<file path="config.mk">
export PLATFORM = ihp-sg13g2
export DESIGN_NAME = rs_station_param
export DESIGN_NICKNAME = d
export VERILOG_FILES = /design/src/rtl/rs_pkg.sv /design/src/rtl/rs_age_select.sv /design/src/rtl/rs_station_param.sv
export SDC_FILE = /design/constraint.sdc
export NUM_CORES = 1
export LEC_CHECK = 0
export BUFFER_PORTS_ARGS = -buffer_cell sg13g2_buf_2
export CAP_MARGIN = 20
export CORE_MARGIN = 30
export CORE_UTILIZATION = 45
export DETAILED_ROUTE_END_ITERATION = 8
export SLEW_MARGIN = 10
export SYNTH_ARGS = -nofsm -noshare
export SYNTH_HDL_FRONTEND = slang
export SYNTH_SLANG_ARGS = --single-unit
</file>
<file path="constraint.sdc">
create_clock -name clk -period 1.76 [get_ports clk]
set_input_delay 0.264 -clock clk [delete_from_list [all_inputs] [get_ports clk]]
set_output_delay 0.264 -clock clk [all_outputs]
set_load 0.005 [all_outputs]
</file>
<file path="src/rtl/rs_pkg.sv">
// Shared constants and helpers for the reservation-station slice.
package rs_pkg;

  localparam int DEPTH_DEF    = 4;
  localparam int DATA_W_DEF   = 32;
  localparam int TAG_W_DEF    = 5;
  localparam int OP_W_DEF     = 5;
  localparam int TAG_BASE_DEF = 1;

  // Tag 0 means "operand value is present"; it is never a real producer.
  localparam int TAG_NONE = 0;

  function automatic int clog2_safe(input int n);
    return (n <= 1) ? 1 : $clog2(n);
  endfunction

endpackage

</file>
<file path="src/rtl/rs_age_select.sv">
// Age matrix over the station entries plus an oldest-requester one-hot picker.
module rs_age_select #(
  parameter int DEPTH = 4
) (
  input  logic             clk,
  input  logic             rst,
  input  logic             clr,
  input  logic [DEPTH-1:0] alloc_vec,
  input  logic [DEPTH-1:0] free_vec,
  input  logic [DEPTH-1:0] req,
  output logic [DEPTH-1:0] grant
);

  // older_q[i][j] = 1 when entry i was allocated before entry j.
  logic [DEPTH-1:0] older_q [DEPTH];

  always_ff @(posedge clk) begin
    if (rst || clr) begin
      for (int i = 0; i < DEPTH; i++) older_q[i] <= '0;
    end else begin
      for (int i = 0; i < DEPTH; i++) begin
        for (int j = 0; j < DEPTH; j++) begin
          if (alloc_vec[i])
            older_q[i][j] <= 1'b0;
          else if (alloc_vec[j])
            older_q[i][j] <= 1'b1;
          else if (free_vec[i] || free_vec[j])
            older_q[i][j] <= 1'b0;
        end
      end
    end
  end

  // A requester wins when no other requester is older than it.
  always_comb begin
    grant = '0;
    for (int i = 0; i < DEPTH; i++) begin
      grant[i] = req[i];
      for (int j = 0; j < DEPTH; j++)
        if (j != i && req[j] && older_q[j][i]) grant[i] = 1'b0;
    end
  end

endmodule

</file>
<file path="src/rtl/rs_station_param.sv">
// Tomasulo reservation station: captures CDB results into waiting entries and
// dispatches the oldest ready entry to one functional unit.
module rs_station_param
  import rs_pkg::*;
#(
  parameter int DEPTH    = DEPTH_DEF,
  parameter int DATA_W   = DATA_W_DEF,
  parameter int TAG_W    = TAG_W_DEF,
  parameter int OP_W     = OP_W_DEF,
  parameter int TAG_BASE = TAG_BASE_DEF
) (
  input  logic                  clk,
  input  logic                  rst,
  input  logic                  flush,
  input  logic                  in_valid,
  output logic                  in_ready,
  input  logic [OP_W-1:0]       in_op,
  input  logic [OP_W-1:0]       in_func,
  input  logic [DATA_W-1:0]     in_data1,
  input  logic [TAG_W-1:0]      in_tag1,
  input  logic [DATA_W-1:0]     in_data2,
  input  logic [TAG_W-1:0]      in_tag2,
  input  logic                  cdb_valid,
  input  logic [TAG_W-1:0]      cdb_tag,
  input  logic [DATA_W-1:0]     cdb_data,
  output logic                  out_valid,
  input  logic                  out_ready,
  output logic [OP_W-1:0]       out_op,
  output logic [OP_W-1:0]       out_func,
  output logic [DATA_W-1:0]     out_data1,
  output logic [DATA_W-1:0]     out_data2,
  output logic [TAG_W-1:0]      out_tag,
  output logic                  full,
  output logic [$clog2(DEPTH):0] count
);

  localparam int IDX_W = clog2_safe(DEPTH);
  localparam int CNT_W = $clog2(DEPTH) + 1;

  logic [DEPTH-1:0]  busy_q;
  logic [OP_W-1:0]   op_q   [DEPTH];
  logic [OP_W-1:0]   func_q [DEPTH];
  logic [DATA_W-1:0] vj_q   [DEPTH];
  logic [DATA_W-1:0] vk_q   [DEPTH];
  logic [TAG_W-1:0]  qj_q   [DEPTH];
  logic [TAG_W-1:0]  qk_q   [DEPTH];
  logic [CNT_W-1:0]  count_q;
  logic              full_q;

  logic [DEPTH-1:0]  rdy;
  logic [DEPTH-1:0]  grant;
  logic [DEPTH-1:0]  alloc_vec;
  logic [DEPTH-1:0]  disp_vec;
  logic [IDX_W-1:0]  alloc_idx;
  logic              alloc_en;
  logic              disp_en;
  logic [CNT_W-1:0]  count_nxt;

  function automatic logic cdb_hit(input logic [TAG_W-1:0] q);
    return cdb_valid && (cdb_tag != TAG_W'(TAG_NONE)) && (q == cdb_tag);
  endfunction

  // Both ports use valid/ready: a transfer happens on a cycle where valid && ready
  // at the rising edge; ready/valid never depend on a same-cycle transfer elsewhere.
  assign in_ready = !rst && !flush && !full_q;
  assign alloc_en = in_valid && in_ready;

  always_comb begin
    alloc_idx = '0;
    for (int i = DEPTH - 1; i >= 0; i--)
      if (!busy_q[i]) alloc_idx = IDX_W'(i);
  end

  always_comb begin
    alloc_vec = '0;
    if (alloc_en) alloc_vec[alloc_idx] = 1'b1;
  end

  always_comb begin
    rdy = '0;
    for (int i = 0; i < DEPTH; i++)
      rdy[i] = busy_q[i] && (qj_q[i] == TAG_W'(TAG_NONE)) && (qk_q[i] == TAG_W'(TAG_NONE));
  end

  rs_age_select #(.DEPTH(DEPTH)) u_age (
    .clk       (clk),
    .rst       (rst),
    .clr       (flush),
    .alloc_vec (alloc_vec),
    .free_vec  (disp_vec),
    .req       (rdy),
    .grant     (grant)
  );

  assign out_valid = !rst && !flush && (|rdy);
  assign disp_en   = out_valid && out_ready;
  assign disp_vec  = grant & {DEPTH{disp_en}};

  always_comb begin
    out_op    = '0;
    out_func  = '0;
    out_data1 = '0;
    out_data2 = '0;
    out_tag   = '0;
    for (int i = 0; i < DEPTH; i++) begin
      if (out_valid && grant[i]) begin
        out_op    = op_q[i];
        out_func  = func_q[i];
        out_data1 = vj_q[i];
        out_data2 = vk_q[i];
        out_tag   = TAG_W'(TAG_BASE + i);
      end
    end
  end

  assign count_nxt = count_q + CNT_W'(alloc_en) - CNT_W'(disp_en);
  assign count     = rst ? '0 : count_q;
  assign full      = !rst && full_q;

  always_ff @(posedge clk) begin
    if (rst || flush) begin
      busy_q  <= '0;
      count_q <= '0;
      full_q  <= 1'b0;
    end else begin
      for (int i = 0; i < DEPTH; i++) begin
        if (busy_q[i] && cdb_hit(qj_q[i])) begin
          vj_q[i] <= cdb_data;
          qj_q[i] <= '0;
        end
        if (busy_q[i] && cdb_hit(qk_q[i])) begin
          vk_q[i] <= cdb_data;
          qk_q[i] <= '0;
        end
        if (disp_vec[i]) busy_q[i] <= 1'b0;
        // Allocation also snoops the CDB so a same-cycle broadcast is not lost.
        if (alloc_vec[i]) begin
          busy_q[i] <= 1'b1;
          op_q[i]   <= in_op;
          func_q[i] <= in_func;
          if (cdb_hit(in_tag1)) begin
            vj_q[i] <= cdb_data;
            qj_q[i] <= '0;
          end else begin
            vj_q[i] <= in_data1;
            qj_q[i] <= in_tag1;
          end
          if (cdb_hit(in_tag2)) begin
            vk_q[i] <= cdb_data;
            qk_q[i] <= '0;
          end else begin
            vk_q[i] <= in_data2;
            qk_q[i] <= in_tag2;
          end
        end
      end
      count_q <= count_nxt;
      full_q  <= (count_nxt == CNT_W'(DEPTH));
    end
  end

endmodule
</file>
<file path="ihp-sg13g2_excerpts/config.mk">
# From ihp-sg13g2/config.mk (excerpt)
# The design's config.mk overrides what is set with ?=.
export DONT_USE_CELLS += \
sg13g2_lgcp_1 \
sg13g2_sighold \
sg13g2_slgcp_1 \
sg13g2_dfrbp_2
export IO_PLACER_V ?= Metal2
export IO_PLACER_H ?= Metal3
export MIN_ROUTING_LAYER    ?= Metal2
export MAX_ROUTING_LAYER    ?= Metal5
</file>
<file path="ihp-sg13g2_excerpts/tech.lef">
# From ihp-sg13g2/lef/sg13g2_tech.lef (excerpt)
LAYER Metal1
  TYPE ROUTING ;
  DIRECTION HORIZONTAL ;
  PITCH 0.42 ;
  WIDTH 0.16 ;
END Metal1
LAYER Metal2
  TYPE ROUTING ;
  DIRECTION VERTICAL ;
  PITCH 0.48 ;
  WIDTH 0.20 ;
END Metal2
LAYER Metal3
  TYPE ROUTING ;
  DIRECTION HORIZONTAL ;
  PITCH 0.42 ;
  WIDTH 0.20 ;
END Metal3
LAYER Metal4
  TYPE ROUTING ;
  DIRECTION VERTICAL ;
  PITCH 0.48 ;
  WIDTH 0.20 ;
END Metal4
LAYER Metal5
  TYPE ROUTING ;
  DIRECTION HORIZONTAL ;
  PITCH 0.42 ;
  WIDTH 0.20 ;
END Metal5
# From ihp-sg13g2/lef/sg13g2_stdcell.lef (excerpt)
SITE CoreSite
  CLASS CORE ;
  SIZE 0.48 BY 3.78 ;
END CoreSite
</file>
<file path="ihp-sg13g2_excerpts/setRC.tcl">
# From ihp-sg13g2/setRC.tcl (excerpt)
# Resistance in kohm and capacitance in pF, per um of wire. Final timing uses extracted values instead.
set_layer_rc -layer Metal2 -resistance 2.53519E-03 -capacitance 1.69121E-04
set_layer_rc -layer Metal3 -resistance 1.54329E-03 -capacitance 1.82832E-04
set_layer_rc -layer Metal4 -resistance 6.31424E-04 -capacitance 1.66454E-04
set_layer_rc -layer Metal5 -resistance 6.84051E-04 -capacitance 8.57431E-05
set_wire_rc -signal -resistance 2.07259E-03 -capacitance 1.73072E-04
set_wire_rc -clock -resistance 2.48603E-03 -capacitance 1.44812E-04
</file>
<file path="ihp-sg13g2_excerpts/cells.lib">
/* Excerpt of the cell library that the flow read, with its values unchanged. Cells: for some kinds
   of gate, the type with the most instances after synthesis of run 1. Some cells of the worst setup
   path after layout of run 1 are included. Delay tables are given for some arcs of that path.
   Everything else is left out. */
/* ihp-sg13g2/lib/sg13g2_stdcell_typ_1p20V_25C.lib */
library (sg13g2_stdcell_typ_1p20V_25C) {
  delay_model : table_lookup;
  capacitive_load_unit (1,pf);
  leakage_power_unit : "1pW";
  time_unit : "1ns";
  voltage_unit : "1V";
  input_threshold_pct_fall : 50;
  input_threshold_pct_rise : 50;
  nom_temperature : 25;
  nom_voltage : 1.2;
  output_threshold_pct_fall : 50;
  output_threshold_pct_rise : 50;
  slew_lower_threshold_pct_fall : 20;
  slew_lower_threshold_pct_rise : 20;
  slew_upper_threshold_pct_fall : 80;
  slew_upper_threshold_pct_rise : 80;
  operating_conditions (sg13g2_stdcell_typ_1p20V_25C) {
    process : 1;
    temperature : 25;
    voltage : 1.2;
  }
  lu_table_template (TIMING_DELAY_7x7ds1) {
    variable_1 : input_net_transition;
    variable_2 : total_output_net_capacitance;
  }
  cell (sg13g2_a22oi_1) {
    area : 10.8486;
    cell_leakage_power : 138.865;
    pin (Y) {
      direction : "output";
      function : "!((A1*A2)+(B1*B2))";
    }
    pin (A1) {
      direction : "input";
      capacitance : 0.00310361;
      rise_capacitance : 0.00308057;
      fall_capacitance : 0.00312665;
    }
    pin (A2) {
      direction : "input";
      capacitance : 0.00309569;
      rise_capacitance : 0.00314706;
      fall_capacitance : 0.00304433;
    }
    pin (B1) {
      direction : "input";
      capacitance : 0.00303787;
      rise_capacitance : 0.00317505;
      fall_capacitance : 0.0029007;
    }
    pin (B2) {
      direction : "input";
      capacitance : 0.00301539;
      rise_capacitance : 0.00307879;
      fall_capacitance : 0.002952;
    }
  }
  cell (sg13g2_and4_2) {
    area : 16.3296;
    pin (X) {
      direction : "output";
      function : "(A*B*C*D)";
      timing () {
        related_pin : "D";
        timing_sense : positive_unate;
        timing_type : combinational;
        cell_rise (TIMING_DELAY_7x7ds1) {
          index_1 ("0.0186, 0.0966, 0.174, 0.3294, 0.6408, 1.263, 2.5074");
          index_2 ("0.001, 0.0468, 0.078, 0.1296, 0.216, 0.36, 0.6");
          values ( \
            "0.16799, 0.266941, 0.314442, 0.387928, 0.509749, 0.708489, 1.0411", \
            "0.1966, 0.295924, 0.343739, 0.417784, 0.538429, 0.738523, 1.07079", \
            "0.218312, 0.318436, 0.366087, 0.440165, 0.56105, 0.760889, 1.09361", \
            "0.252832, 0.35552, 0.403629, 0.478143, 0.599036, 0.798832, 1.13134", \
            "0.306838, 0.415002, 0.4644, 0.538597, 0.659594, 0.859599, 1.19227", \
            "0.383453, 0.502926, 0.553567, 0.629666, 0.751062, 0.950741, 1.28347", \
            "0.485595, 0.62629, 0.683185, 0.76286, 0.88849, 1.08699, 1.41888" \
          );
        }
      }
    }
    pin (A) {
      direction : "input";
      capacitance : 0.00237367;
      rise_capacitance : 0.00236495;
      fall_capacitance : 0.0023824;
    }
    pin (B) {
      direction : "input";
      capacitance : 0.00249258;
      rise_capacitance : 0.00253172;
      fall_capacitance : 0.00245345;
    }
    pin (C) {
      direction : "input";
      capacitance : 0.00249039;
      rise_capacitance : 0.00253879;
      fall_capacitance : 0.00244199;
    }
    pin (D) {
      direction : "input";
      capacitance : 0.0024971;
      rise_capacitance : 0.00255491;
      fall_capacitance : 0.00243929;
    }
  }
  cell (sg13g2_dfrbpq_1) {
    area : 48.9888;
    cell_leakage_power : 510.516;
    pin (Q) {
      direction : "output";
      function : "IQ";
    }
    pin (CLK) {
      direction : "input";
      capacitance : 0.00276968;
      rise_capacitance : 0.00296935;
      fall_capacitance : 0.00253673;
    }
    pin (D) {
      direction : "input";
      capacitance : 0.00141962;
      rise_capacitance : 0.00140953;
      fall_capacitance : 0.00142972;
    }
    pin (RESET_B) {
      direction : "input";
      capacitance : 0.00508666;
      rise_capacitance : 0.00509659;
      fall_capacitance : 0.00507838;
    }
    ff (IQ,IQN) {
      clear : "RESET_B'";
      clocked_on : "CLK";
      next_state : "D";
    }
  }
  cell (sg13g2_dfrbpq_2) {
    area : 50.8032;
    pin (Q) {
      direction : "output";
      function : "IQ";
      timing () {
        related_pin : "CLK";
        timing_sense : non_unate;
        timing_type : rising_edge;
        cell_fall (TIMING_DELAY_7x7ds1) {
          index_1 ("0.0186, 0.0966, 0.174, 0.3294, 0.6408, 1.263, 2.5074");
          index_2 ("0.001, 0.0468, 0.078, 0.1296, 0.216, 0.36, 0.6");
          values ( \
            "0.166796, 0.229169, 0.264228, 0.321604, 0.417295, 0.576601, 0.841756", \
            "0.204373, 0.266674, 0.301771, 0.359087, 0.454836, 0.614001, 0.879566", \
            "0.229688, 0.291984, 0.327085, 0.384473, 0.480137, 0.639458, 0.904642", \
            "0.266348, 0.328652, 0.363775, 0.42114, 0.516847, 0.676008, 0.941281", \
            "0.317347, 0.379652, 0.414753, 0.472102, 0.567793, 0.727, 0.992259", \
            "0.386113, 0.448498, 0.483598, 0.540978, 0.636648, 0.795895, 1.06114", \
            "0.47277, 0.535037, 0.570129, 0.627507, 0.723248, 0.882508, 1.14765" \
          );
        }
      }
    }
    pin (CLK) {
      direction : "input";
      capacitance : 0.00277906;
      rise_capacitance : 0.00297907;
      fall_capacitance : 0.00254571;
    }
    pin (D) {
      direction : "input";
      capacitance : 0.00142328;
      rise_capacitance : 0.00141333;
      fall_capacitance : 0.00143324;
    }
    pin (RESET_B) {
      direction : "input";
      capacitance : 0.00513072;
      rise_capacitance : 0.00514108;
      fall_capacitance : 0.00512209;
    }
    ff (IQ,IQN) {
      clear : "RESET_B'";
      clocked_on : "CLK";
      next_state : "D";
    }
  }
  cell (sg13g2_nand2_1) {
    area : 7.2576;
    cell_leakage_power : 81.2456;
    pin (Y) {
      direction : "output";
      function : "!(A*B)";
    }
    pin (A) {
      direction : "input";
      capacitance : 0.00288593;
      rise_capacitance : 0.00292764;
      fall_capacitance : 0.00284422;
    }
    pin (B) {
      direction : "input";
      capacitance : 0.00297812;
      rise_capacitance : 0.00309603;
      fall_capacitance : 0.0028602;
    }
  }
  cell (sg13g2_o21ai_1) {
    area : 9.072;
    cell_leakage_power : 126.64;
    pin (Y) {
      direction : "output";
      function : "!((A1+A2)*B1)";
    }
    pin (A1) {
      direction : "input";
      capacitance : 0.00337155;
      rise_capacitance : 0.00346418;
      fall_capacitance : 0.00327892;
    }
    pin (A2) {
      direction : "input";
      capacitance : 0.0033406;
      rise_capacitance : 0.00352754;
      fall_capacitance : 0.00315366;
    }
    pin (B1) {
      direction : "input";
      capacitance : 0.00320963;
      rise_capacitance : 0.00329962;
      fall_capacitance : 0.00311964;
    }
  }
  cell (sg13g2_or4_2) {
    area : 16.3296;
    pin (X) {
      direction : "output";
      function : "(A+B+C+D)";
      timing () {
        related_pin : "D";
        timing_sense : positive_unate;
        timing_type : combinational;
        cell_rise (TIMING_DELAY_7x7ds1) {
          index_1 ("0.0186, 0.0966, 0.174, 0.3294, 0.6408, 1.263, 2.5074");
          index_2 ("0.001, 0.0468, 0.078, 0.1296, 0.216, 0.36, 0.6");
          values ( \
            "0.0671409, 0.139504, 0.183079, 0.254835, 0.374743, 0.574006, 0.905962", \
            "0.108455, 0.182004, 0.225568, 0.29736, 0.417156, 0.616588, 0.94869", \
            "0.136256, 0.212205, 0.255793, 0.327419, 0.447117, 0.646581, 0.978714", \
            "0.176399, 0.257764, 0.300365, 0.37189, 0.491073, 0.690284, 1.02229", \
            "0.2321, 0.323211, 0.366609, 0.437351, 0.555941, 0.75403, 1.08545", \
            "0.306454, 0.41636, 0.461027, 0.530919, 0.649685, 0.847371, 1.17778", \
            "0.39351, 0.530458, 0.582065, 0.654709, 0.772685, 0.970924, 1.3003" \
          );
        }
      }
    }
    pin (A) {
      direction : "input";
      capacitance : 0.00256792;
      rise_capacitance : 0.0025786;
      fall_capacitance : 0.00255723;
    }
    pin (B) {
      direction : "input";
      capacitance : 0.00249513;
      rise_capacitance : 0.00252724;
      fall_capacitance : 0.00246302;
    }
    pin (C) {
      direction : "input";
      capacitance : 0.0024635;
      rise_capacitance : 0.00251222;
      fall_capacitance : 0.00241478;
    }
    pin (D) {
      direction : "input";
      capacitance : 0.00237806;
      rise_capacitance : 0.00248319;
      fall_capacitance : 0.00227294;
    }
  }
}
</file>
# [Word level (Yosys, flattened, before mapping)]
# Memories as Yosys holds them, arrays and structs flattened.
# Cells that the tools add are included.
[op_classes] n_lt_le_gt_ge=2 n_mux=338 n_eq_ne=11 bitwise_logic=77 reduce_logical=80 add_sub_neg=2
[ops] cell="2-to-1 mux 32 bit" count=24
[ops] cell="2-to-1 mux 1 bit" count=268
[ops] cell="2-to-1 mux 5 bit" count=33
[ops] cell="bitwise OR 1 bit" count=76
[ops] cell="== test 5 bit" count=10
[ops] cell="logical AND 1 bit" count=50
[ops] cell="zero test 5 bit" count=8
[ops] cell="OR reduction 5 bit" count=6
[ops] cell="2-to-1 mux 2 bit" count=10
[ops] cell="nonzero test 2 bit" count=4
[ops] cell="logical OR 1 bit" count=7
[ops] cell="nonzero test 5 bit" count=1
[ops] cell="AND 4 bit" count=1
[ops] cell="2-to-1 mux 4 bit" count=1
[ops] cell="OR reduction 4 bit" count=1
[ops] cell="adder 3 x 1 -> 3 bit" count=1
[ops] cell="== test 3 bit, second input constant" count=1
[ops] cell="zero test 1 bit" count=3
[ops] cell="< comparator 2 x 3 -> 1 bit, second input constant" count=1
[ops] cell="2-to-1 mux 3 bit" count=1
[ops] cell="subtractor 3 x 1 -> 3 bit" count=1
[ops] cell="demux 1 bit (select 2 bit)" count=1
[ops] cell=">= comparator 2 x 1 -> 1 bit, second input constant" count=1
[totals] reg_bits=8 memories=7 mem_bits_rw=352 output_inout_bits=85 word_cells=523 input_bits=127
[memory_table] name="vj_q" words=4 width=32 rd=4 rd_ports_with_merged_regs=0 write_ports=4 line_no="rs_station_param.sv:43" rtl="logic [DATA_W-1:0] vj_q [DEPTH];"
[memory_table] name="vk_q" words=4 width=32 rd=4 rd_ports_with_merged_regs=0 write_ports=4 line_no="rs_station_param.sv:44" rtl="logic [DATA_W-1:0] vk_q [DEPTH];"
[memory_table] name="func_q" words=4 width=5 rd=4 rd_ports_with_merged_regs=0 write_ports=1 line_no="rs_station_param.sv:42" rtl="logic [OP_W-1:0] func_q [DEPTH];"
[memory_table] name="op_q" words=4 width=5 rd=4 rd_ports_with_merged_regs=0 write_ports=1 line_no="rs_station_param.sv:41" rtl="logic [OP_W-1:0] op_q [DEPTH];"
[memory_table] name="qj_q" words=4 width=5 rd=4 rd_ports_with_merged_regs=0 write_ports=4 line_no="rs_station_param.sv:45" rtl="logic [TAG_W-1:0] qj_q [DEPTH];"
[memory_table] name="qk_q" words=4 width=5 rd=4 rd_ports_with_merged_regs=0 write_ports=4 line_no="rs_station_param.sv:46" rtl="logic [TAG_W-1:0] qk_q [DEPTH];"
[memory_table] name="+1 memories"

# [Logic depth before layout (Yosys ltp)]
# Gate-level depths: netlist of run 1.
[depth] depth_word=16 mapped_depth=13 depth_no_buf=7

# [Cells and area by module]
# From an unflattened synthesis of run 1, not the netlist that was laid out.
[unflattened] cells_unflattened=2191 hier_area_um2=35614.3
[by_module_without_submodules] mod="rs_station_param" n_inst=1 seq_area_each_um2=16852.1 area_per_inst_um2=34386.0 cells_each=2134
[by_module_without_submodules] mod="rs_age_select" n_inst=1 seq_area_each_um2=587.9 area_per_inst_um2=1228.3 cells_each=57

# [Least setup slack after synthesis of run 1]
# OpenSTA, ideal clock, no wires.
[synth_timing] path_type="register -> output" from="memory qk_q[1][4] (netlist name)" to="output port out_func[0]" arrival_time_ns=1.326 setup_slack_ns=0.170 stages_incl_launch_ff=13 required_ns=1.496 path_buffers=6 path_cell_list="dfrbpq_1 -> buf_8 -> nor4_2 -> and4_1 -> buf_8 -> or4_2 -> buf_8 -> and2_2 -> buf_8 -> buf_16 -> buf_16 -> nand4_1 -> a22oi_1"
[synth_lines] item="start, declared" line_no="rs_station_param.sv:46"
[synth_lines] item="end, declared" line_no="rs_station_param.sv:29" rtl="output logic [OP_W-1:0] out_func,"

# [The excerpt's cells in the synthesized netlist of run 1]
[synth_cells_by_type] cell="a22oi_1" count=378 area_um2=4100.8
[synth_cells_by_type] cell="dfrbpq_1" count=356 area_um2=17440.0
[synth_cells_by_type] cell="o21ai_1" count=346 area_um2=3138.9
[synth_cells_by_type] cell="nand2_1" count=88 area_um2=638.7
[synth_cells_by_type] cell="or4_2" count=1 area_um2=16.3
[synth_cells_by_type] cell="types not in the excerpt (32)" count=811 area_um2=10719.5
[synth_cells_by_type] cell="total" count=1980 area_um2=36054.2

# [Slew, load and delay along the final worst setup path of run 1]
# With extracted wires. A load is pins plus wire; the timer also models wire resistance, so a delay can differ from the table's value at that load.
[layout_path_start] path_type="register -> output" launch_clock_arrival_ns=0.2766
[layout_path_arcs] cell="dfrbpq_2" arc="CLK to Q" edges="rise to fall" wire_delay_in_ns=0.0000 in_slew_ns=0.0243 load_pF=0.0158 arc_delay_ns=0.1896
[layout_path_arcs] cell="nor4_2" arc="A to Y" edges="fall to rise" wire_delay_in_ns=0.0004 in_slew_ns=0.0372 load_pF=0.0115 arc_delay_ns=0.1802
[layout_path_arcs] cell="and4_2" arc="D to X" edges="rise to rise" wire_delay_in_ns=0.0002 in_slew_ns=0.1535 load_pF=0.0354 arc_delay_ns=0.2866
[layout_path_arcs] cell="buf_1" arc="A to X" edges="rise to rise" wire_delay_in_ns=0.0015 in_slew_ns=0.1072 load_pF=0.0075 arc_delay_ns=0.1051
[layout_path_arcs] cell="or4_2" arc="D to X" edges="rise to rise" wire_delay_in_ns=0.0001 in_slew_ns=0.0420 load_pF=0.0165 arc_delay_ns=0.1039
[layout_path_arcs] cell="and2_2" arc="B to X" edges="rise to rise" wire_delay_in_ns=0.0004 in_slew_ns=0.0485 load_pF=0.0269 arc_delay_ns=0.1429
[layout_path_arcs] cell="buf_8" arc="A to X" edges="rise to rise" wire_delay_in_ns=0.0010 in_slew_ns=0.0719 load_pF=0.0891 arc_delay_ns=0.1138
[layout_path_arcs] cell="buf_2" arc="A to X" edges="rise to rise" wire_delay_in_ns=0.0009 in_slew_ns=0.0576 load_pF=0.0118 arc_delay_ns=0.0914
[layout_path_arcs] cell="nand4_1" arc="B to Y" edges="rise to fall" wire_delay_in_ns=0.0001 in_slew_ns=0.0361 load_pF=0.0068 arc_delay_ns=0.1233
[layout_path_arcs] cell="a22oi_1" arc="A2 to Y" edges="fall to rise" wire_delay_in_ns=0.0001 in_slew_ns=0.1085 load_pF=0.0061 arc_delay_ns=0.1255
[layout_path_arcs] cell="buf_2" arc="A to X" edges="rise to rise" wire_delay_in_ns=0.0001 in_slew_ns=0.0913 load_pF=0.0344 arc_delay_ns=0.1421
[layout_path_arcs] cell="buf_8" arc="A to X" edges="rise to rise" wire_delay_in_ns=0.0015 in_slew_ns=0.0804 load_pF=0.0097 arc_delay_ns=0.0892
[layout_path_end] arrival_time_ns=1.9767 required_ns=1.4960 setup_slack_ns=-0.4807

==> results of run 1 <==
[worst min path at each step]
stage                              start                   end  slack, ns  cells after the start
global route                    in_op[1]            op_q[0][1]       0.15                      2
CTS                             in_op[3]            op_q[0][3]       0.15                      2
floorplan            u_age.older_q[0][1]   u_age.older_q[0][1]       0.27                      2
detailed placement  u_age.older_q[0][13]  u_age.older_q[0][13]       0.31                      2
finish                          in_op[3]            op_q[0][3]       0.20                      2
global placement     u_age.older_q[0][8]   u_age.older_q[0][8]       0.31                      2
[state kept, by name (all words and copies together) (netlist names)]
signal,flops
qk_q,20
func_q,20
count_q,3
full_q,1
u_age.older_q,12
op_q,20
vj_q,128
busy_q,4
vk_q,128
qj_q,20
[cells by family after synthesis]
| group | Yosys count | synth area share [%] |
|---|---|---|
| AOI/OAI and AO/OA | 754 | 21.0 |
| xor gates and xnor gates | 52 | 2.09 |
| buffers and inverters | 334 | 12.9 |
| DFF | 356 | 48.4 |
| muxes | 41 | 2.06 |
| other | 2 | 0.0403 |
| and+or+nand+nor | 441 | 13.5 |
[cells in the final DEF (no fill, tap or decap), types with 5 or more instances in the layout]
master	n
a22oi_1	378
buf_16	94
a21oi_2	15
xor2_1	21
nand4_1	83
or2_1	13
nand2_1	87
mux2_1	41
nor3_2	58
nand3_1	23
nor2_1	16
nor4_2	7
buf_4	59
buf_1	204
and2_1	5
tiehi	356
buf_2	299
and3_1	5
nor3_1	30
buf_8	105
nor2b_1	6
nor2_2	13
dfrbpq_1	353
xnor2_1	31
and4_1	77
a21oi_1	11
inv_1	77
o21ai_1	346
[cell usage after synthesis, drive strengths merged]
cell / count
and2: 7
or2: 13
a21oi: 26
nand4: 83
xor2: 21
o21ai: 346
nand3: 23
and4: 81
xnor2: 31
nand2b: 3
tiehi: 1
and3: 7
nor2b: 7
buf: 256
nor3: 88
dfrbpq: 356
or4: 1
inv: 78
mux2: 41
tielo: 1
a21o: 4
a22oi: 378
nand2: 90
nor4: 9
nor2: 29
[area by class of cell]
type	instances	area, sq um	area share (%)
inverters	78	430	0.927
flip-flops and latches	356	17400	37.6
multi-input cells	1288	14100	30.4
clock inverters	1	10.9	0.0235
tie cells	358	2600	5.60
clock buffers	57	2590	5.57
repair buffers	704	9200	19.8
[report_power, final]
part,internal (mW),total [mW],switching (mW)
registers,11.8,12.1,0.258
logic,0.473,1.18,0.703
clock network,4.71,7.20,2.49
total,17.0,20.5,3.45
[per-layer routing]
metal | routed length [microns] | up-vias | global-route usage [%]
Metal5 | 2 | - | 0
Metal4 | 5960 | 2 | 0.943
Metal3 | 46800 | 809 | 18.2
Metal2 | 48200 | 8945 | 24.9
Metal1 | - | 9036 | -
[metrics by stage]
step	setup WS, ns	hold slack (ns)
finish	-0.481	0.200
global route	-0.610	0.147
CTS	-0.431	0.148
detailed placement	-0.427	0.305
global placement	-0.179	0.307
floorplan	0.170	0.273
[what timing repair did]
item,CTS,global route
pin swaps,87,113
hold endpoints to repair,0,0
setup endpoints to repair,79,112
gates resized for setup,106,56
setup buffers,45,18
==> impl_metrics.json, run 1 <==
{
  "cts.sinks": 356,
  "power_mw": 20.5,
  "fill_cells": 4103,
  "antennaDiodeCount": 0,
  "clock_skew_ns": 0.00976,
  "cp_slowest_cell": "and4_2",
  "clock_path_buffers": 3,
  "grt_antenna_before_repair": 0,
  "ys_warn_count": 1,
  "path_depth": 11,
  "setup.worst_path.start": "qk_q[0][3]",
  "ir_drop_v": 0.0109,
  "cts_root_buffer": "buf_16",
  "pin_count": 212,
  "die-area_sq_um": 118000,
  "fin_area_sq_um": 46400,
  "dpl.hpwl_microns": 78500,
  "drive_above_1_share_pct": 23.5,
  "rr_worst_depth": 11,
  "grt_usage_pct": 10.8,
  "period_share_pct": 127,
  "worst_hold_path_type": "in -> reg",
  "portBuffers": 209,
  "max_stage_delay_ns": 0.29,
  "rows": 74,
  "fin_ws_ns": -0.481,
  "fin_cells": 2842,
  "cp_num_buf_inv": 5,
  "worstPathRequired_ns": 1.50,
  "yosysTopAreaCell": "dfrbpq_1",
  "syn_avg_cell_area_sq_um": 18.2,
  "grt_pass1_vias": 19000,
  "rrSetupSlack_ns": 0.11,
  "synth-seq-cells": 356,
  "p_leak_nw": 2420,
  "yosysSeqAreaShare_pct": 48.4,
  "grt_max_degree": 9,
  "final-setup-viol-count": 78,
  "crit_end": "out_data2[27]",
  "critPathArrivalTime_ns": 1.98,
  "rr_startpoint": "qk_q[0][3]",
  "drc": 0,
  "postPlaceCellArea_sq_um": 42000,
  "crit_path_end_kind": "output port",
  "period_minus_slack_ns": 2.24,
  "max_slew_margin_pct": 86.0,
  "nNetsFinal": 2967,
  "critPathTopFamily": "simple AND/OR/NAND/NOR gates",
  "hold_viol_final": 0,
  "final.setup.tns_ns": -31.74,
  "crit_chain": "nor4_2, and4_2, buf_1, or4_2, and2_2, buf_8, buf_2, nand4_1, a22oi_1, buf_2, buf_8",
  "start_util_pct": 45.6,
  "die_y_microns": 343,
  "yosysUniqueCellTypes": 37,
  "clkTransAtPathRegs_ns": 0.02,
  "core_sq_um": 79100,
  "netlist_area_sq_um": 36100,
  "wl_per_cell_microns": 35.5,
  "die_w_microns": 343,
  "area_growth_pct": 28.6,
  "first_pass_iters": 5,
  "grt.overflow.total": 0,
  "hold_buffers": 0,
  "powerDensity_nw_per_um2": 442,
  "n_tap_cell": 0,
  "tightest_slew_ns": 0.351,
  "gp_congestion": 0.550,
  "place_inst": 2736,
  "htreeDepth": 3,
  "ys_top_cells_by_area": "dfrbpq_1 (48%), a22oi_1 (11%), o21ai_1 (8.7%), buf_8 (5.7%), and4_1 (3.3%)",
  "ant_nets": 0,
  "drt_iter0_drc": 1354,
  "outcome": "finished with violations",
  "fin_util_pct": 58.7,
  "cp_max_fo": 7,
  "r2r_end": "u_age.older_q[0][7]",
  "syn_inst": 1980,
  "cap_violations": 0,
  "worstSetupStartpointType": "register",
  "drv_fanout": 0,
  "rsz0062_at_grt": "yes",
  "violations": "setup timing",
  "tritoncts": "built",
  "synth_top_area_share_pct": 48.4,
  "numCtsBuffers": 54,
  "fmax_mhz": 446,
  "via_per_inst": 6.61,
  "slew_viol_final": 0,
  "clock_latency_ns": 0.28,
  "finalWirelength_microns": 101000,
  "critical_path_class": "reg -> out",
  "grt_first_pass_wirelength_microns": 147000,
  "num_vias": 18800
}
Power figures use the tool's default switching activity.
==> run 2: changes to the inputs <==
--- a/config.mk
+++ b/config.mk
@@ -10,6 +10,7 @@
 export CORE_MARGIN = 30
 export CORE_UTILIZATION = 45
 export DETAILED_ROUTE_END_ITERATION = 8
+export SKIP_CTS_REPAIR_TIMING = 1
 export SLEW_MARGIN = 10
 export SYNTH_ARGS = -nofsm -noshare
 export SYNTH_HDL_FRONTEND = slang
==> run 2 against run 1 <==
The flow still finishes with violations (setup timing). Register-to-register slack lost 0.09 ns. Highest routed layer unchanged. Die area is the same. Sequential power is essentially flat. Sequential share of layout area grew 0.16 points. Global-route usage shrank 0.12 points. Routed wire length shrank 0.35%. Count of clock-buffer cells in the layout is the same. First-iteration DRC count grew 2.4%.
==> impl_metrics.json, run 2 (synthesized netlist as in run 1, its figures left out) <==
{
  "fin_util_pct": 58.4,
  "max_stage_delay_ns": 0.25,
  "drv_fanout": 0,
  "hold_viol_final": 0,
  "gp_congestion": 0.550,
  "worstPathRequired_ns": 1.50,
  "cts_root_buffer": "buf_16",
  "multi_input_area_sq_um": 14100,
  "worst_hold_path_type": "in -> reg",
  "drt_iter0_drc": 1386,
  "cts.sinks": 356,
  "r2r_end": "u_age.older_q[0][7]",
  "grt_first_pass_wirelength_microns": 145000,
  "fill_cells": 4147,
  "holdWs_ns": 0.197,
  "htreeDepth": 3,
  "outcome": "finished with violations",
  "num_vias": 18800,
  "core_sq_um": 79100,
  "drive_above_1_share_pct": 23.3,
  "rr_startpoint": "qk_q[1][4]",
  "clock_skew_ns": 0.00683,
  "hold_end": "op_q[0][3]",
  "rows": 74,
  "cp_max_fo": 7,
  "most-common-layout-cells": "a22oi_1 (378), tiehi (356), dfrbpq_1 (352)",
  "tritoncts": "built",
  "nNetsFinal": 2946,
  "critPathArrivalTime_ns": 1.94,
  "crit_path_end_kind": "output port",
  "period_share_pct": 125,
  "fin_cells": 2821,
  "grt_pass1_vias": 18800,
  "pin_count": 212,
  "final_common_cell": "a22oi_1",
  "cp_slowest_cell": "and4_2",
  "violations": "setup timing",
  "slew_viol_final": 0,
  "final.setup.tns_ns": -27.92,
  "rr_worst_depth": 11,
  "p_leak_nw": 2420,
  "fmax_mhz": 454,
  "cp_num_buf_inv": 5,
  "period_minus_slack_ns": 2.20,
  "portBuffers": 209,
  "critical_path_class": "reg -> out",
  "grt.overflow.total": 0,
  "numCtsBuffers": 54,
  "fin_ws_ns": -0.443,
  "n_tap_cell": 0,
  "fin_area_sq_um": 46200,
  "clock_latency_ns": 0.28,
  "clkTransAtPathRegs_ns": 0.03,
  "wl_per_cell_microns": 35.7,
  "dpl.hpwl_microns": 78500,
  "grt_max_degree": 9,
  "final-setup-viol-count": 78,
  "hp-start": "in_op[3]",
  "drc": 0,
  "power_mw": 20.5,
  "max_slew_margin_pct": 85.8,
  "via_per_inst": 6.68,
  "crit_chain": "nor4_2, and4_2, buf_1, a22oi_1, buf_4, nand2_2, buf_8, buf_8, nand4_1, a22oi_1, buf_2",
  "die-area_sq_um": 118000,
  "seq_area_sq_um": 17400,
  "holdPathStages": 2,
  "cap_violations": 0,
  "die_w_microns": 343,
  "start_util_pct": 45.6,
  "powerDensity_nw_per_um2": 443,
  "first_pass_iters": 5,
  "worstSetupStartpointType": "register",
  "postPlaceCellArea_sq_um": 42000,
  "place_inst": 2736,
  "grt_usage_pct": 10.7,
  "grt_antenna_before_repair": 0,
  "antennaDiodeCount": 0,
  "tightest_slew_ns": 0.357,
  "largestRegisters": "vj_q x128, vk_q x128",
  "rrSetupSlack_ns": 0.02,
  "ir_drop_v": 0.0107,
  "dpl_worst_slack_ns": -0.427,
  "area_growth_pct": 28.1,
  "finalWirelength_microns": 101000,
  "clock_path_buffers": 3,
  "die_y_microns": 343,
  "ant_nets": 0,
  "rsz0062_at_grt": "yes",
  "critPathTopFamily": "simple AND/OR/NAND/NOR gates"
}
-- run 2: where the power goes --
| group | internal (mW) | switching [mW] |
|---|---|---|
| clock | 4.71 | 2.49 |
| combinational | 0.473 | 0.703 |
| sequential | 11.8 | 0.256 |
-- run 2: worst max-delay path by stage --
stage / start / to / cells after the start
after global routing: qk_q[2][4] / out_data2[25] / 11
after global placement: qj_q[2][2] / out_data2[23] / 10
after CTS: qk_q[3][3] / out_data2[25] / 10
final: qk_q[3][0] / out_data2[22] / 11
after detailed placement: qk_q[3][3] / out_data2[25] / 10
after floorplan: qk_q[1][4] / out_func[0] / 12
-- run 2: final cells by class --
class,instances,area share (%)
tie,358,5.62
multi-input combinational,1288,30.5
inverter,78,0.931
sequential,356,37.8
clock buffer,57,5.60
clock inverter,1,0.0236
timing repair buffer,683,19.5
-- run 2: routing by layer --
| metal | routed length (microns) | track usage (%) |
|---|---|---|
| Metal4 | 6130 | 0.867 |
| Metal5 | 187 | 0.0378 |
| Metal3 | 46400 | 18.1 |
| Metal2 | 47900 | 24.5 |
==> run 3: changes to the inputs <==
--- a/config.mk
+++ b/config.mk
@@ -10,6 +10,7 @@
 export CORE_MARGIN = 30
 export CORE_UTILIZATION = 45
 export DETAILED_ROUTE_END_ITERATION = 8
+export RECOVER_POWER = 50
 export SKIP_CTS_REPAIR_TIMING = 1
 export SLEW_MARGIN = 10
 export SYNTH_ARGS = -nofsm -noshare
==> run 3 against run 2 <==
The flow still finishes with violations (setup timing). Die area did not move. Register-to-register slack lost 0.09 ns. Final cell count stayed put. Routed wire length barely moved. Worst setup slack better by 0.0017 ns. Highest routed layer unchanged. Non-clock buffer count is the same. Sequential cell count is the same. First-iteration DRC count is 3.5% lower. Largest cell class unchanged. Maximum frequency is essentially flat.
==> impl_metrics.json, run 3 (synthesized netlist as in run 1, its figures left out) <==
{
  "tightest_slew_ns": 0.358,
  "clock_skew_ns": 0.00813,
  "crit_path_end_kind": "output port",
  "worst_hold_path_type": "in -> reg",
  "p_leak_nw": 2420,
  "worstPathRequired_ns": 1.50,
  "htreeDepth": 3,
  "crit_chain": "nor4_2, and4_2, buf_1, a22oi_1, buf_4, nand2_2, buf_8, buf_8, nand4_1, a22oi_1, buf_2",
  "top_usage_layer": "Metal2",
  "numCtsBuffers": 54,
  "use_metal2_pct": 24.5,
  "clock_path_buffers": 3,
  "fill_cells": 4158,
  "antennaDiodeCount": 0,
  "powerDensity_nw_per_um2": 444,
  "critPathTopFamily": "simple AND/OR/NAND/NOR gates",
  "multi_input_area_sq_um": 14100,
  "final-setup-viol-count": 120,
  "grt.overflow.total": 0,
  "fmax_mhz": 454,
  "gp_congestion": 0.550,
  "violations": "setup timing",
  "grt_first_pass_wirelength_microns": 145000,
  "critical_path_class": "reg -> out",
  "grt_usage_pct": 10.7,
  "drt_iter0_drc": 1338,
  "place_inst": 2736,
  "critPathArrivalTime_ns": 1.94,
  "die_y_microns": 343,
  "max_slew_margin_pct": 85.7,
  "max_stage_delay_ns": 0.24,
  "rsz0062_at_grt": "yes",
  "outcome": "finished with violations",
  "seq_area_sq_um": 17400,
  "first_pass_iters": 5,
  "rr_startpoint": "full_q",
  "wl_per_cell_microns": 35.7,
  "r2r_end": "vj_q[2][6]",
  "fin_cells": 2821,
  "n_tap_cell": 0,
  "clkTransAtPathRegs_ns": 0.03,
  "hold_end": "op_q[0][3]",
  "holdWs_ns": 0.197,
  "dpl.hpwl_microns": 78500,
  "grt_antenna_before_repair": 0,
  "cp_num_buf_inv": 5,
  "cp_max_fo": 7,
  "drc": 0,
  "drive_above_1_share_pct": 22.8,
  "final_common_cell": "a22oi_1",
  "ir_drop_v": 0.0108,
  "largestRegisters": "vj_q x128, vk_q x128",
  "hp-start": "in_op[3]",
  "finalWirelength_microns": 101000,
  "hold_viol_final": 0,
  "nNetsFinal": 2946,
  "slew_viol_final": 0,
  "die_w_microns": 343,
  "period_minus_slack_ns": 2.20,
  "fin_ws_ns": -0.441,
  "via_per_inst": 6.66,
  "rows": 74,
  "holdPathStages": 2,
  "cp_slowest_cell": "and4_2",
  "grt_util_metal3_pct": 18.1,
  "fin_area_sq_um": 46200,
  "cts.sinks": 356,
  "ant_nets": 0,
  "wl_metal4_microns": 6050,
  "most-common-layout-cells": "a22oi_1 (378), tiehi (356), dfrbpq_1 (352)",
  "worstSetupStartpointType": "register",
  "period_share_pct": 125,
  "num_vias": 18800,
  "pin_count": 212,
  "core_sq_um": 79100,
  "clock_latency_ns": 0.28,
  "cts_root_buffer": "buf_16",
  "rr_worst_depth": 10,
  "grtUsagemetal4_pct": 0.867,
  "start_util_pct": 45.6,
  "portBuffers": 209,
  "grt_pass1_vias": 18800,
  "die-area_sq_um": 118000,
  "drv_fanout": 0,
  "routed-wl-metal3_microns": 46300,
  "rrSetupSlack_ns": -0.07,
  "grt_max_degree": 9,
  "cap_violations": 0,
  "final.setup.tns_ns": -28.93,
  "tritoncts": "built",
  "postPlaceCellArea_sq_um": 42000,
  "area_growth_pct": 28.0,
  "power_mw": 20.5,
  "wl_metal2_microns": 48000
}
-- run 3: cell count changes in the layout (fill, tap and decap cells not counted) --
cell	change
nor2_1	+3
a21oi_1	+2
a21oi_2	-2
nor3_2	-1
buf_2	-6
nor3_1	+1
nor2_2	-3
nand2_1	+1
buf_1	+6
nand2_2	-1
-- run 3: routing by layer --
layer   share of wire (%)  vias up
Metal1                  -     9006
Metal5               0.22        -
Metal2                 48     8925
Metal4                6.0       17
Metal3                 46      826
-- run 3: cell type report --
class | count | share of cell area [%]
clock buffer | 57 | 5.60
clock inverter | 1 | 0.0236
inverter | 78 | 0.932
multi-input combinational | 1288 | 30.5
sequential | 356 | 37.8
tie | 358 | 5.63
timing repair buffer | 683 | 19.5
-- run 3: worst max path at each step --
stage                    start       endpoint  slack (ns)  cells after the start
CTS                 qk_q[3][3]  out_data2[25]       -0.76                     10
detailed placement  qk_q[3][3]  out_data2[25]       -0.43                     10
floorplan           qk_q[1][4]    out_func[0]        0.17                     12
finish              qk_q[2][4]  out_data2[22]       -0.44                     11
global route        qk_q[2][4]  out_data2[25]       -0.56                     11
global placement    qj_q[2][2]  out_data2[23]       -0.18                     10
-- run 3: stage by stage --
stage / utilization [%] / setup slack, ns
4_1_cts: 56.4 / -0.760
5_1_grt: 58.4 / -0.562
2_1_floorplan: - / 0.170
3_5_place_dp: 53.1 / -0.427
6_report: 58.4 / -0.441
3_3_place_gp: 53.1 / -0.179
-- run 3: power by group --
part	internal, mW	total (mW)	switching, mW
Combinational	0.473	1.17	0.701
Sequential	11.8	12.1	0.257
Clock	4.71	7.20	2.48
